===== src/rtl/core_pkg.sv =====
// core_pkg: shared core types and constants (fetch FSM, NOP encoding, ROM window).
package core_pkg;
  typedef enum logic [1:0] {BOOT, RUN, HALT} fetch_state_t;
  localparam logic [31:0] NOP = 32'h0000_0013;
  localparam logic [31:0] RESET_VECTOR = 32'hBFC0_0000;
  localparam int unsigned ROM_BYTES = 4096;
endpackage


===== src/rtl/pc_legal_check.sv =====
// pc_legal_check: combinational word-alignment and address-window check.
module pc_legal_check #(
  parameter int W = 32,
  parameter logic [W-1:0] BASE = '0,
  parameter int unsigned BYTES = 4
) (
  input  logic [W-1:0] addr_i,
  output logic         legal_o
);
  localparam logic [W-1:0] LAST = BASE + W'(BYTES) - W'(4);
  assign legal_o = (addr_i[1:0] == 2'b00) && (addr_i >= BASE) && (addr_i <= LAST);
endmodule


===== src/rtl/fetch_stage.sv =====
// fetch_stage: PC ownership, ROM addressing and IF/ID register with stall, flush, redirect and fault halt.
module fetch_stage #(
  parameter int ADDRESS_WIDTH = 32,
  parameter int INSTR_WIDTH = 32,
  parameter logic [ADDRESS_WIDTH-1:0] RESET_VECTOR = core_pkg::RESET_VECTOR,
  parameter int unsigned ROM_BYTES = core_pkg::ROM_BYTES
) (
  input  logic                     clk,
  input  logic                     rst_n,
  input  logic                     stall_f,
  input  logic                     stall_d,
  input  logic                     flush_d,
  input  logic                     pc_src_e,
  input  logic [ADDRESS_WIDTH-1:0] pc_target_e,
  output logic [ADDRESS_WIDTH-1:0] pc_f,
  input  logic [INSTR_WIDTH-1:0]   rom_dout,
  output logic [INSTR_WIDTH-1:0]   instr_d,
  output logic [ADDRESS_WIDTH-1:0] pc_d,
  output logic [ADDRESS_WIDTH-1:0] pc_plus4_d,
  output logic                     valid_d,
  output logic                     fault,
  output logic [ADDRESS_WIDTH-1:0] fault_pc
);
  import core_pkg::*;
  localparam logic [INSTR_WIDTH-1:0] BUBBLE = INSTR_WIDTH'(NOP);
  fetch_state_t state_q;
  logic [ADDRESS_WIDTH-1:0] pc_f_q, pc_d_q, pc_plus4_d_q, fault_pc_q, pc_plus4_f, npc;
  logic [INSTR_WIDTH-1:0] instr_d_q;
  logic valid_d_q, fault_q, npc_legal, bad_npc, bubble, load;
  pc_legal_check #(.W(ADDRESS_WIDTH), .BASE(RESET_VECTOR), .BYTES(ROM_BYTES)) u_check (
    .addr_i  (npc),
    .legal_o (npc_legal)
  );
  // A redirect squashes the word currently at pc_f: it is wrong-path.
  always_comb begin
    pc_plus4_f = pc_f_q + ADDRESS_WIDTH'(4);
    npc = pc_src_e ? pc_target_e : stall_f ? pc_f_q : pc_plus4_f;
    bad_npc = (npc != pc_f_q) && !npc_legal;
    bubble = (state_q == BOOT) || (state_q == RUN && flush_d)
          || (!stall_d && (state_q == HALT || (state_q == RUN && pc_src_e)));
    load = (state_q == RUN) && !flush_d && !stall_d && !pc_src_e;
  end
  always_ff @(posedge clk or negedge rst_n) begin
    if (!rst_n) begin
      state_q <= BOOT;
      pc_f_q <= RESET_VECTOR;
      instr_d_q <= BUBBLE;
      pc_d_q <= '0;
      pc_plus4_d_q <= '0;
      valid_d_q <= 1'b0;
      fault_q <= 1'b0;
      fault_pc_q <= '0;
    end else begin
      if (state_q == BOOT) state_q <= RUN;
      if (state_q == RUN) begin
        if (bad_npc) begin
          state_q <= HALT;
          fault_q <= 1'b1;
          fault_pc_q <= npc;
        end else pc_f_q <= npc;
      end
      if (bubble) begin
        instr_d_q <= BUBBLE;
        pc_d_q <= '0;
        pc_plus4_d_q <= '0;
        valid_d_q <= 1'b0;
      end else if (load) begin
        instr_d_q <= rom_dout;
        pc_d_q <= pc_f_q;
        pc_plus4_d_q <= pc_plus4_f;
        valid_d_q <= 1'b1;
      end
    end
  end
  assign pc_f = pc_f_q;
  assign instr_d = instr_d_q;
  assign pc_d = pc_d_q;
  assign pc_plus4_d = pc_plus4_d_q;
  assign valid_d = valid_d_q;
  assign fault = fault_q;
  assign fault_pc = fault_pc_q;
endmodule


===== config.mk =====
export PLATFORM = asap7
export DESIGN_NAME = fetch_stage
export DESIGN_NICKNAME = d
export VERILOG_FILES = /design/src/rtl/core_pkg.sv /design/src/rtl/pc_legal_check.sv /design/src/rtl/fetch_stage.sv
export SDC_FILE = /design/constraint.sdc
export NUM_CORES = 1
export LEC_CHECK = 0
export ABC_AREA = 1
export BUFFER_PORTS_ARGS = -buffer_cell BUFx4_ASAP7_75t_R
export CAP_MARGIN = 20
export CORE_MARGIN = 2
export CORE_UTILIZATION = 40
export CORNER = BC
export DETAILED_ROUTE_END_ITERATION = 7
export PLACE_DENSITY = 0.61
export SETUP_SLACK_MARGIN = 20.0
export SYNTH_ARGS = -nofsm -noshare
export SYNTH_HDL_FRONTEND = slang
export SYNTH_SLANG_ARGS = --single-unit

===== constraint.sdc =====
# times in ps, capacitances in fF
create_clock -name clk -period 320 [get_ports clk]
set_input_delay 32 -clock clk [delete_from_list [all_inputs] [get_ports clk]]
set_output_delay 32 -clock clk [all_outputs]
set_load 1 [all_outputs]

==> qor.tcl, run 1 <==
set qor(design_area_um2) 218
set qor(timing.clock.skew_ps) 4.63
set qor(vias_in_the_first_global_route) 11629
set qor(r2r_path_start) {pc_f[18]$_DFFE_PN0P_}
set qor(cp_data_arrival_time_ps) 402
set qor(chipHeight_um) 23.7
set qor(via_per_inst) 6.55
set qor(vdd_ir_drop_max_mv) 4.37
set qor(synthesized_area_fraction_occupied_by_ao_oa_aoi_and_oai_cells_pct) 19.9
set qor(count_of_tritonroute_iterations_in_the_first_routing_pass) 4
set qor(cts_inserted_buffers) 17
set qor(grt_pass1_wl_um) 6800
set qor(finalMaxSlewViolations) 0
set qor(globalRouteOverflowTotal) 0
set qor(insertedDiodeCount) 0
set qor(synthSimpleGateAreaFrac_pct) 24.3
set qor(rsz0062_at_grt) {true}
set qor(total_routing_resource_utilization_after_global_routing_pct) 9.68
set qor(critPathMostFrequentCell) {NAND2x1_ASAP7_75t_R}
set qor(initial_core_util_pct) 40.7
set qor(synth_sequential_area_ratio_pct) 39.5
set qor(drt_first_iter_violations) 270
set qor(final_core_utilization_pct) 56.9
set qor(number_of_failing_hold_endpoints_at_the_final_stage) 0
set qor(worst_slew_pin_slew_ps) 154
set qor(core.rowCount) 72
set qor(die_x_um) 23.7
set qor(synthXorXnorAreaFrac_pct) 5.26
set qor(synthAdderAreaFrac_pct) 0
set qor(postRouteAntennaNets) 0
set qor(timing.slew.headroom_pct) 51.8
set qor(finalCritPeriodShare_pct) 110
set qor(wl_um) 4560
set qor(cell_area_placed_um2) 201
set qor(avgRoutedWirePerCell_um) 2.36
set qor(routed-via-count) 12667
set qor(holdWs_ps) 5.68
set qor(portBuffers) 231
set qor(fin_total_pwr_mw) 1.39
set qor(clk_transition_reported_paths_ps) 13
set qor(worst_setup_start_kind) {flop}
set qor(cts_num_sinks) 162
set qor(cts_tree) {done}
set qor(yosys_warnings) 1
set qor(status) {finished, violations left}
set qor(worstPathCellList) {NOR2x1, NAND2x1, NOR2x1, NAND2x1, NOR2x1, INVx1, AOI21x1, OAI21x1, XOR2x2, NAND2x1, INVx1, NAND2x1, NOR2x1, AOI21x1, BUFx6f, BUFx12f, BUFx12f, NAND3x1, NAND2x1}
set qor(die_area_um2) 563
set qor(p_per_area_nw_per_um2) 6390
set qor(io_pins) 232
set qor(cp_slowest_stage_delay_ps) 54
set qor(combined_area_of_all_synthesized_cells_um2) 156
set qor(timing.critical_path.to_type) {flop}
set qor(clock_tree.root_cell) {BUFx4_ASAP7_75t_R}
set qor(layout-area-overhead-vs-synth_pct) 39.8
set qor(post_dp_hpwl_um) 3420
set qor(drc_errors) 0
set qor(fillers) 2114
set qor(max_cap_viol_count) 0
set qor(ys_seq_elements) 162
set qor(critical_path.startpoint) {pc_f[18]$_DFFE_PN0P_}
set qor(combinational_family_with_the_most_area_after_synthesis) {simple AND/OR/NAND/NOR gates}
set qor(hold_path.class) {input port to asynchronous set/reset pin}
set qor(cts_htree_levels) 4
set qor(synthesized_instance_count) 1156
set qor(cts.path.max_buffers) 2
set qor(critical-path-slowest-cell) {DFFASRHQNx1_ASAP7_75t_R}
set qor(core_um2) 382
set qor(critPathKind) {flop to flop}
set qor(setup-tns-final_ps) -1919
set qor(setup_ws_ps) -32.2
set qor(clk-insertion-delay-late_ps) 66
set qor(setup_viol) 67
set qor(gp_congestion) 0.581
set qor(violations_in_the_final_reports) {negative setup slack}
set qor(post_route_cells_drive_above_1_share_pct) 38.8
set qor(synth.lib_cells_used.distinct) 28
set qor(avgSynthCellArea_um2) 0.135
set qor(power.static_leakage_nw) 139
set qor(final_nets) 1847
set qor(worst_ep_required_time_ps) 370
set qor(grt_start_max_net_pins) 78
set qor(fmax_mhz) 2840
set qor(time_the_final_worst_path_needs_with_i_o_delays_and_setup_ps) 352
set qor(critical_path.max_fanout) 8
power breakdown:
part | total [mW] | switching (mW) | internal (mW) | leakage [nW]
logic | 0.241 | 0.129 | 0.111 | 118
registers | 0.419 | 0 | 0.419 | 16.2
clock network | 0.730 | 0.321 | 0.409 | 4.88
total | 1.39 | 0.450 | 0.939 | 139
sequential cells by signal, summed over array words and instances (netlist names):
register	count
fault	1
fault_pc	32
instr_d	32
pc_d	32
pc_f	32
pc_plus4_d	30
state_q	2
valid_d	1
path summary, 6_finish.rpt:
check	cells after the start	slack [ps]	endpoint
min reg2reg	1	38	fault$_DFFE_PN0P_
max	19	-32	fault_pc[18]$_DFFE_PN0P_
max in group asynchronous	4	208	pc_d[14]$_DFFE_PN0P_
min in group clk	5	9	instr_d[4]$_DFFE_PN1P_
max reg2reg	19	-32	fault_pc[18]$_DFFE_PN0P_
min	3	6	instr_d[26]$_DFFE_PN0P_
timing repair:
| action | 4_1_cts | 5_1_grt |
|---|---|---|
| hold endpoints to repair | 79 | 0 |
| resized for setup | 12 | 28 |
| pin swaps | 10 | 43 |
| setup endpoints to repair | 67 | 67 |
| hold buffers | 67 | 0 |
| cloned | 2 | 2 |
| setup buffers | 18 | 21 |
critical path: cells and delay by family, from the launching register on:
family	cells	cell delay, ps
AO/OA/AOI/OAI	3	40
XOR/XNOR	1	24
buffers and inverters	5	67
flip-flops	1	54
AND/OR/NAND/NOR	10	142
layout make-up:
class	count	area (um2)	area share [%]
Inverter	229	10.2	4.68
Clock inverter	9	0.831	0.382
Clock buffer	23	4.49	2.06
Tie cell	162	7.09	3.26
Tap cell	144	4.20	1.93
Multi-Input combinational cell	679	78.2	35.9
Sequential cell	162	61.4	28.2
Timing Repair Buffer	526	51.2	23.5
metal layers:
metal	share of wire [%]	up-vias	track usage [%]	wire, um
M4	10	127	3.32	468
M2	38	6998	22.2	1750
M5	3.4	2	2.55	153
M3	48	754	19.2	2190
M7	0	-	0	0
M6	0	0	0	0
M1	-	4786	-	-
Yosys cell counts:
library cell               n  area (um2)
AND2x2_ASAP7_75t_R        23        2.01
AND3x1_ASAP7_75t_R         4       0.350
AND4x1_ASAP7_75t_R         1       0.102
AO21x1_ASAP7_75t_R         6       0.525
AO32x1_ASAP7_75t_R        91        10.6
AOI211x1_ASAP7_75t_R       2       0.350
AOI21x1_ASAP7_75t_R       34        3.97
AOI22x1_ASAP7_75t_R        3       0.437
BUFx2_ASAP7_75t_R         69        5.03
BUFx3_ASAP7_75t_R          4       0.350
BUFx4f_ASAP7_75t_R         5       0.583
BUFx6f_ASAP7_75t_R         7        1.02
DFFASRHQNx1_ASAP7_75t_R  162        61.4
INVx1_ASAP7_75t_R        223        9.75
INVx2_ASAP7_75t_R          6       0.350
NAND2x1_ASAP7_75t_R      158        13.8
NAND2x2_ASAP7_75t_R        4       0.583
NAND3x1_ASAP7_75t_R       73        11.7
NOR2x1_ASAP7_75t_R        81        7.09
NOR2x2_ASAP7_75t_R         5       0.729
NOR3x1_ASAP7_75t_R         8        1.28
OA21x2_ASAP7_75t_R        29        2.96
OAI21x1_ASAP7_75t_R      104        12.1
OR2x2_ASAP7_75t_R          1      0.0875
OR4x1_ASAP7_75t_R          1       0.102
TIEHIx1_ASAP7_75t_R        1      0.0437
XNOR2x2_ASAP7_75t_R        1       0.160
XOR2x2_ASAP7_75t_R        50        8.02
cell usage in the layout, fill, tap and decap left out, types with 3 or more instances in the layout:
master                   count
BUFx4_ASAP7_75t_R          232
INVx1_ASAP7_75t_R          221
BUFx3_ASAP7_75t_R          196
DFFASRHQNx1_ASAP7_75t_R    162
TIEHIx1_ASAP7_75t_R        162
NAND2x1_ASAP7_75t_R        149
OAI21x1_ASAP7_75t_R        104
AO32x1_ASAP7_75t_R          91
NOR2x1_ASAP7_75t_R          79
NAND3x1_ASAP7_75t_R         69
BUFx2_ASAP7_75t_R           68
XOR2x2_ASAP7_75t_R          50
AOI21x1_ASAP7_75t_R         34
OA21x2_ASAP7_75t_R          29
AND2x2_ASAP7_75t_R          23
BUFx6f_ASAP7_75t_R          20
BUFx10_ASAP7_75t_R          17
NAND2x2_ASAP7_75t_R         13
NOR3x1_ASAP7_75t_R           8
BUFx12f_ASAP7_75t_R          8
NOR2x2_ASAP7_75t_R           7
AO21x1_ASAP7_75t_R           6
INVx2_ASAP7_75t_R            5
INVx3_ASAP7_75t_R            5
INVx5_ASAP7_75t_R            5
AND3x1_ASAP7_75t_R           4
NAND3x2_ASAP7_75t_R          4
AOI22x1_ASAP7_75t_R          3
BUFx12_ASAP7_75t_R           3
BUFx4f_ASAP7_75t_R           3
cell families after synthesis:
family          after synthesis
compound gates              269
xor+xnor                     51
buf+inv                     314
flops                       162
other cells                   1
simple gates                359
through the flow:
stage / setup slack, ps / cells
floorplan: -15.8 / 1317
global placement: -30.1 / 1792
detailed placement: -28.4 / 1792
CTS: -26.5 / 1911
global route: -43.0 / 1934
finish: -32.2 / 1934
No activity file was read; power rests on OpenSTA's default activity.
==> inputs of run 2 (changes only) <==
--- a/config.mk
+++ b/config.mk
@@ -12,7 +12,7 @@
 export CORE_UTILIZATION = 40
 export CORNER = BC
 export DETAILED_ROUTE_END_ITERATION = 7
-export PLACE_DENSITY = 0.61
+export PLACE_DENSITY = 0.59
 export SETUP_SLACK_MARGIN = 20.0
 export SYNTH_ARGS = -nofsm -noshare
 export SYNTH_HDL_FRONTEND = slang
==> constraint.sdc (replaced) <==
# times in ps, capacitances in fF
create_clock -name clk -period 412 [get_ports clk]
set_input_delay 41.2 -clock clk [delete_from_list [all_inputs] [get_ports clk]]
set_output_delay 41.2 -clock clk [all_outputs]
set_load 1 [all_outputs]
==> run 2 against run 1 <==
Net effect: the run ends with max-slew violations unresolved; worst hold slack got worse by 0.34 ps; clock-buffer cell count is 3 lower; sequential power down 22%; non-clock buffer count shrank 193; clock skew increased by 1.4 ps; first-iteration DRC count increased by 6.3%; flip-flop and latch count unchanged; total power shrank 25%; largest power group unchanged; wire length shrank 2.1%; global-route usage fell by 0.23 points.
==> qor.tcl, run 2 (synthesis gave the netlist of run 1 again) <==
set qor(status) {finished, violations left}
set qor(violations_in_the_final_reports) {max-slew violations}
set qor(routed-via-count) 12053 ;# -4.8%
set qor(timing.slew.headroom_pct) -4.20 ;# -56 points
set qor(holdWs_ps) 5.34 ;# -0.343 ps
set qor(fin_total_pwr_mw) 1.04 ;# -25%
set qor(gp_congestion) 0.581 ;# about the same
set qor(final_nets) 1654 ;# -10%
set qor(timing.clock.skew_ps) 6.00 ;# +1.37 ps
set qor(cts_num_sinks) 162 ;# unchanged
set qor(hold_path.class) {input port to flop}
set qor(portBuffers) 231 ;# unchanged
set qor(worst_slew_pin_slew_ps) 333 ;# +179 ps
set qor(m3WireLength_um) 2150 ;# -1.6%
set qor(cts_htree_levels) 4 ;# unchanged
set qor(total_routing_resource_utilization_after_global_routing_pct) 9.45 ;# -0.23 points
set qor(critical_path.max_fanout) 36 ;# +28
set qor(critPathMostFrequentCell) {NOR2x1_ASAP7_75t_R}
set qor(max_cap_viol_count) 0 ;# unchanged
set qor(die_area_um2) 563 ;# unchanged
set qor(fmax_mhz) 2560 ;# -9.9%
set qor(wl_um) 4460 ;# -2.1%
set qor(clock_tree.root_cell) {BUFx4_ASAP7_75t_R}
set qor(critPathBufInv) 2 ;# -3
set qor(timing.critical_path.to_type) {flop}
set qor(fin_cells) 1741 ;# -10%
set qor(io_pins) 232 ;# unchanged
set qor(avgRoutedWirePerCell_um) 2.56 ;# +8.7%
set qor(layout.cells.most_common) {BUFx4_ASAP7_75t_R}
set qor(p_per_area_nw_per_um2) 5220 ;# -18%
set qor(number_of_failing_hold_endpoints_at_the_final_stage) 0 ;# unchanged
set qor(time_the_final_worst_path_needs_with_i_o_delays_and_setup_ps) 391 ;# +38.7 ps
set qor(finalCritPeriodShare_pct) 94.9 ;# -15 points
set qor(worst_setup_start_kind) {flop}
set qor(insertedDiodeCount) 0 ;# unchanged
set qor(cts_inserted_buffers) 17 ;# unchanged
set qor(critPathKind) {flop to flop}
set qor(rsz0062_at_grt) {true}
set qor(worst_ep_required_time_ps) 462 ;# +92 ps
set qor(clk-insertion-delay-late_ps) 67 ;# about the same
set qor(routedLengthm2_um) 1720 ;# -1.8%
set qor(initial_core_util_pct) 40.7 ;# unchanged
set qor(core.rowCount) 72 ;# unchanged
set qor(m4_layer_wire_length_in_the_routed_design_um) 432 ;# -7.7%
set qor(power.static_leakage_nw) 113 ;# -18%
set qor(worst_path_dominant_cell_family) {simple AND/OR/NAND/NOR gates}
set qor(setup-tns-final_ps) 0 ;# +1919 ps
set qor(fillers) 2076 ;# -1.8%
set qor(globalRouteOverflowTotal) 0 ;# unchanged
set qor(place.detailed.instances) 1636 ;# -8.7%
set qor(die_x_um) 23.7 ;# unchanged
set qor(finalMaxSlewViolations) 18 ;# +18
set qor(post_route_cells_drive_above_1_share_pct) 31.1 ;# -7.7 points
set qor(drc_errors) 0 ;# unchanged
set qor(core_um2) 382 ;# unchanged
set qor(setup_viol) 0 ;# -100%
set qor(layout-area-overhead-vs-synth_pct) 27.9
set qor(post_dp_hpwl_um) 3370 ;# -1.4%
set qor(commonest_non_fill_non_tap_cells_in_the_layout) {BUFx4_ASAP7_75t_R, INVx1_ASAP7_75t_R, DFFASRHQNx1_ASAP7_75t_R, TIEHIx1_ASAP7_75t_R, NAND2x1_ASAP7_75t_R}
set qor(cp_slowest_stage_delay_ps) 52 ;# -2 ps
set qor(chipHeight_um) 23.7 ;# unchanged
set qor(cp_data_arrival_time_ps) 441 ;# +39 ps
set qor(vias_in_the_first_global_route) 10767 ;# -7.4%
set qor(setup_ws_ps) 21.1 ;# +53.3 ps
set qor(worstPathCellList) {NOR2x1, BUFx6f, AND2x4, NAND2x2, NOR2x1, XOR2x2, OAI21x1, NAND2x2, XOR2x2, NOR2x1, NAND3x1, NOR2x1, AOI21x1, BUFx24, NAND2x1, NAND2x1}
set qor(cts_tree) {done}
set qor(cts.path.max_buffers) 2 ;# unchanged
set qor(grt_start_max_net_pins) 97 ;# +24%
set qor(clk_transition_reported_paths_ps) 15 ;# +2 ps
set qor(postRouteAntennaNets) 0 ;# unchanged
set qor(via_per_inst) 6.92 ;# +5.7%
set qor(place_ws_ps) 26.2 ;# +54.5 ps
set qor(critical-path-slowest-cell) {DFFASRHQNx1_ASAP7_75t_R}
set qor(drt_first_iter_violations) 287 ;# +6.3%
set qor(count_of_tritonroute_iterations_in_the_first_routing_pass) 4 ;# unchanged
set qor(grt_pass1_wl_um) 6610 ;# -2.8%
set qor(vdd_ir_drop_max_mv) 2.80 ;# -36%
run 2: cell count changes in the layout (fill, tap and decap cells not counted), moves of 3 or more:
cell	delta
BUFx12f_ASAP7_75t_R	-8
BUFx2_ASAP7_75t_R	-35
BUFx3_ASAP7_75t_R	-137
BUFx4f_ASAP7_75t_R	-3
BUFx6f_ASAP7_75t_R	-12
NAND3x1_ASAP7_75t_R	+4
NAND3x2_ASAP7_75t_R	-4
run 2: cell type report:
class / instances / area [um2] / area share, %
tap: 144 / 4.20 / 2.11
sequential: 162 / 61.4 / 30.9
timing repair buffer: 333 / 33.0 / 16.6
clock buffer: 20 / 3.95 / 1.99
clock inverter: 12 / 1.57 / 0.791
inverter: 229 / 10.1 / 5.08
tie: 162 / 7.09 / 3.56
multi-input combinational: 679 / 77.7 / 39.1
run 2: final timing paths:
kind	from	to	slack (ps)	depth (start not counted)
max reg2reg	pc_f[4]$_DFFE_PN0P_	state_q[1]$_DFF_PN0_	21	16
min in group asynchronous	rst_n	pc_d[23]$_DFFE_PN0P_	5	2
min reg2reg	instr_d[1]$_DFFE_PN1P_	instr_d[1]$_DFFE_PN1P_	39	1
max	pc_f[4]$_DFFE_PN0P_	state_q[1]$_DFF_PN0_	21	16
max in group asynchronous	rst_n	instr_d[2]$_DFFE_PN0P_	233	3
min	rom_dout[29]	instr_d[29]$_DFFE_PN0P_	5	3
run 2: per-layer routing:
layer / vias up / GRT usage, % / share of wire, %
M1: 4403 / - / -
M2: 6794 / 21.8 / 38
M3: 718 / 18.4 / 48
M4: 138 / 3.52 / 9.7
M5: 0 / 2.54 / 3.6
M6: 0 / 0 / 0
M7: - / 0 / 0
run 2: worst register-to-register path, delay by kind of cell, from the launching register on:
family | cells | stage delay (ps)
AND/OR/NAND/NOR | 10 | 189
XOR/XNOR | 2 | 59
flip-flops | 1 | 52
buffers and inverters | 2 | 44
AO/OA/AOI/OAI | 2 | 32
run 2: what timing repair did:
action,in CTS,in global routing
setup endpoints to repair,0,59
hold buffers,32,1
endpoints found under the hold margin,32,2
setup buffers,0,40
gates resized for setup,0,11
run 2: through the flow:
step / cell area (um2) / utilization [%]
floorplan: 163 / -
global placement: 187 / 48.9
detailed placement: 187 / 48.9
CTS: 195 / 51.0
global route: 199 / 52.1
finish: 199 / 52.1
run 2: where the power goes:
group,internal (mW),switching [mW]
combinational,0.0704,0.0953
sequential,0.325,0
clock,0.288,0.260
total,0.683,0.356
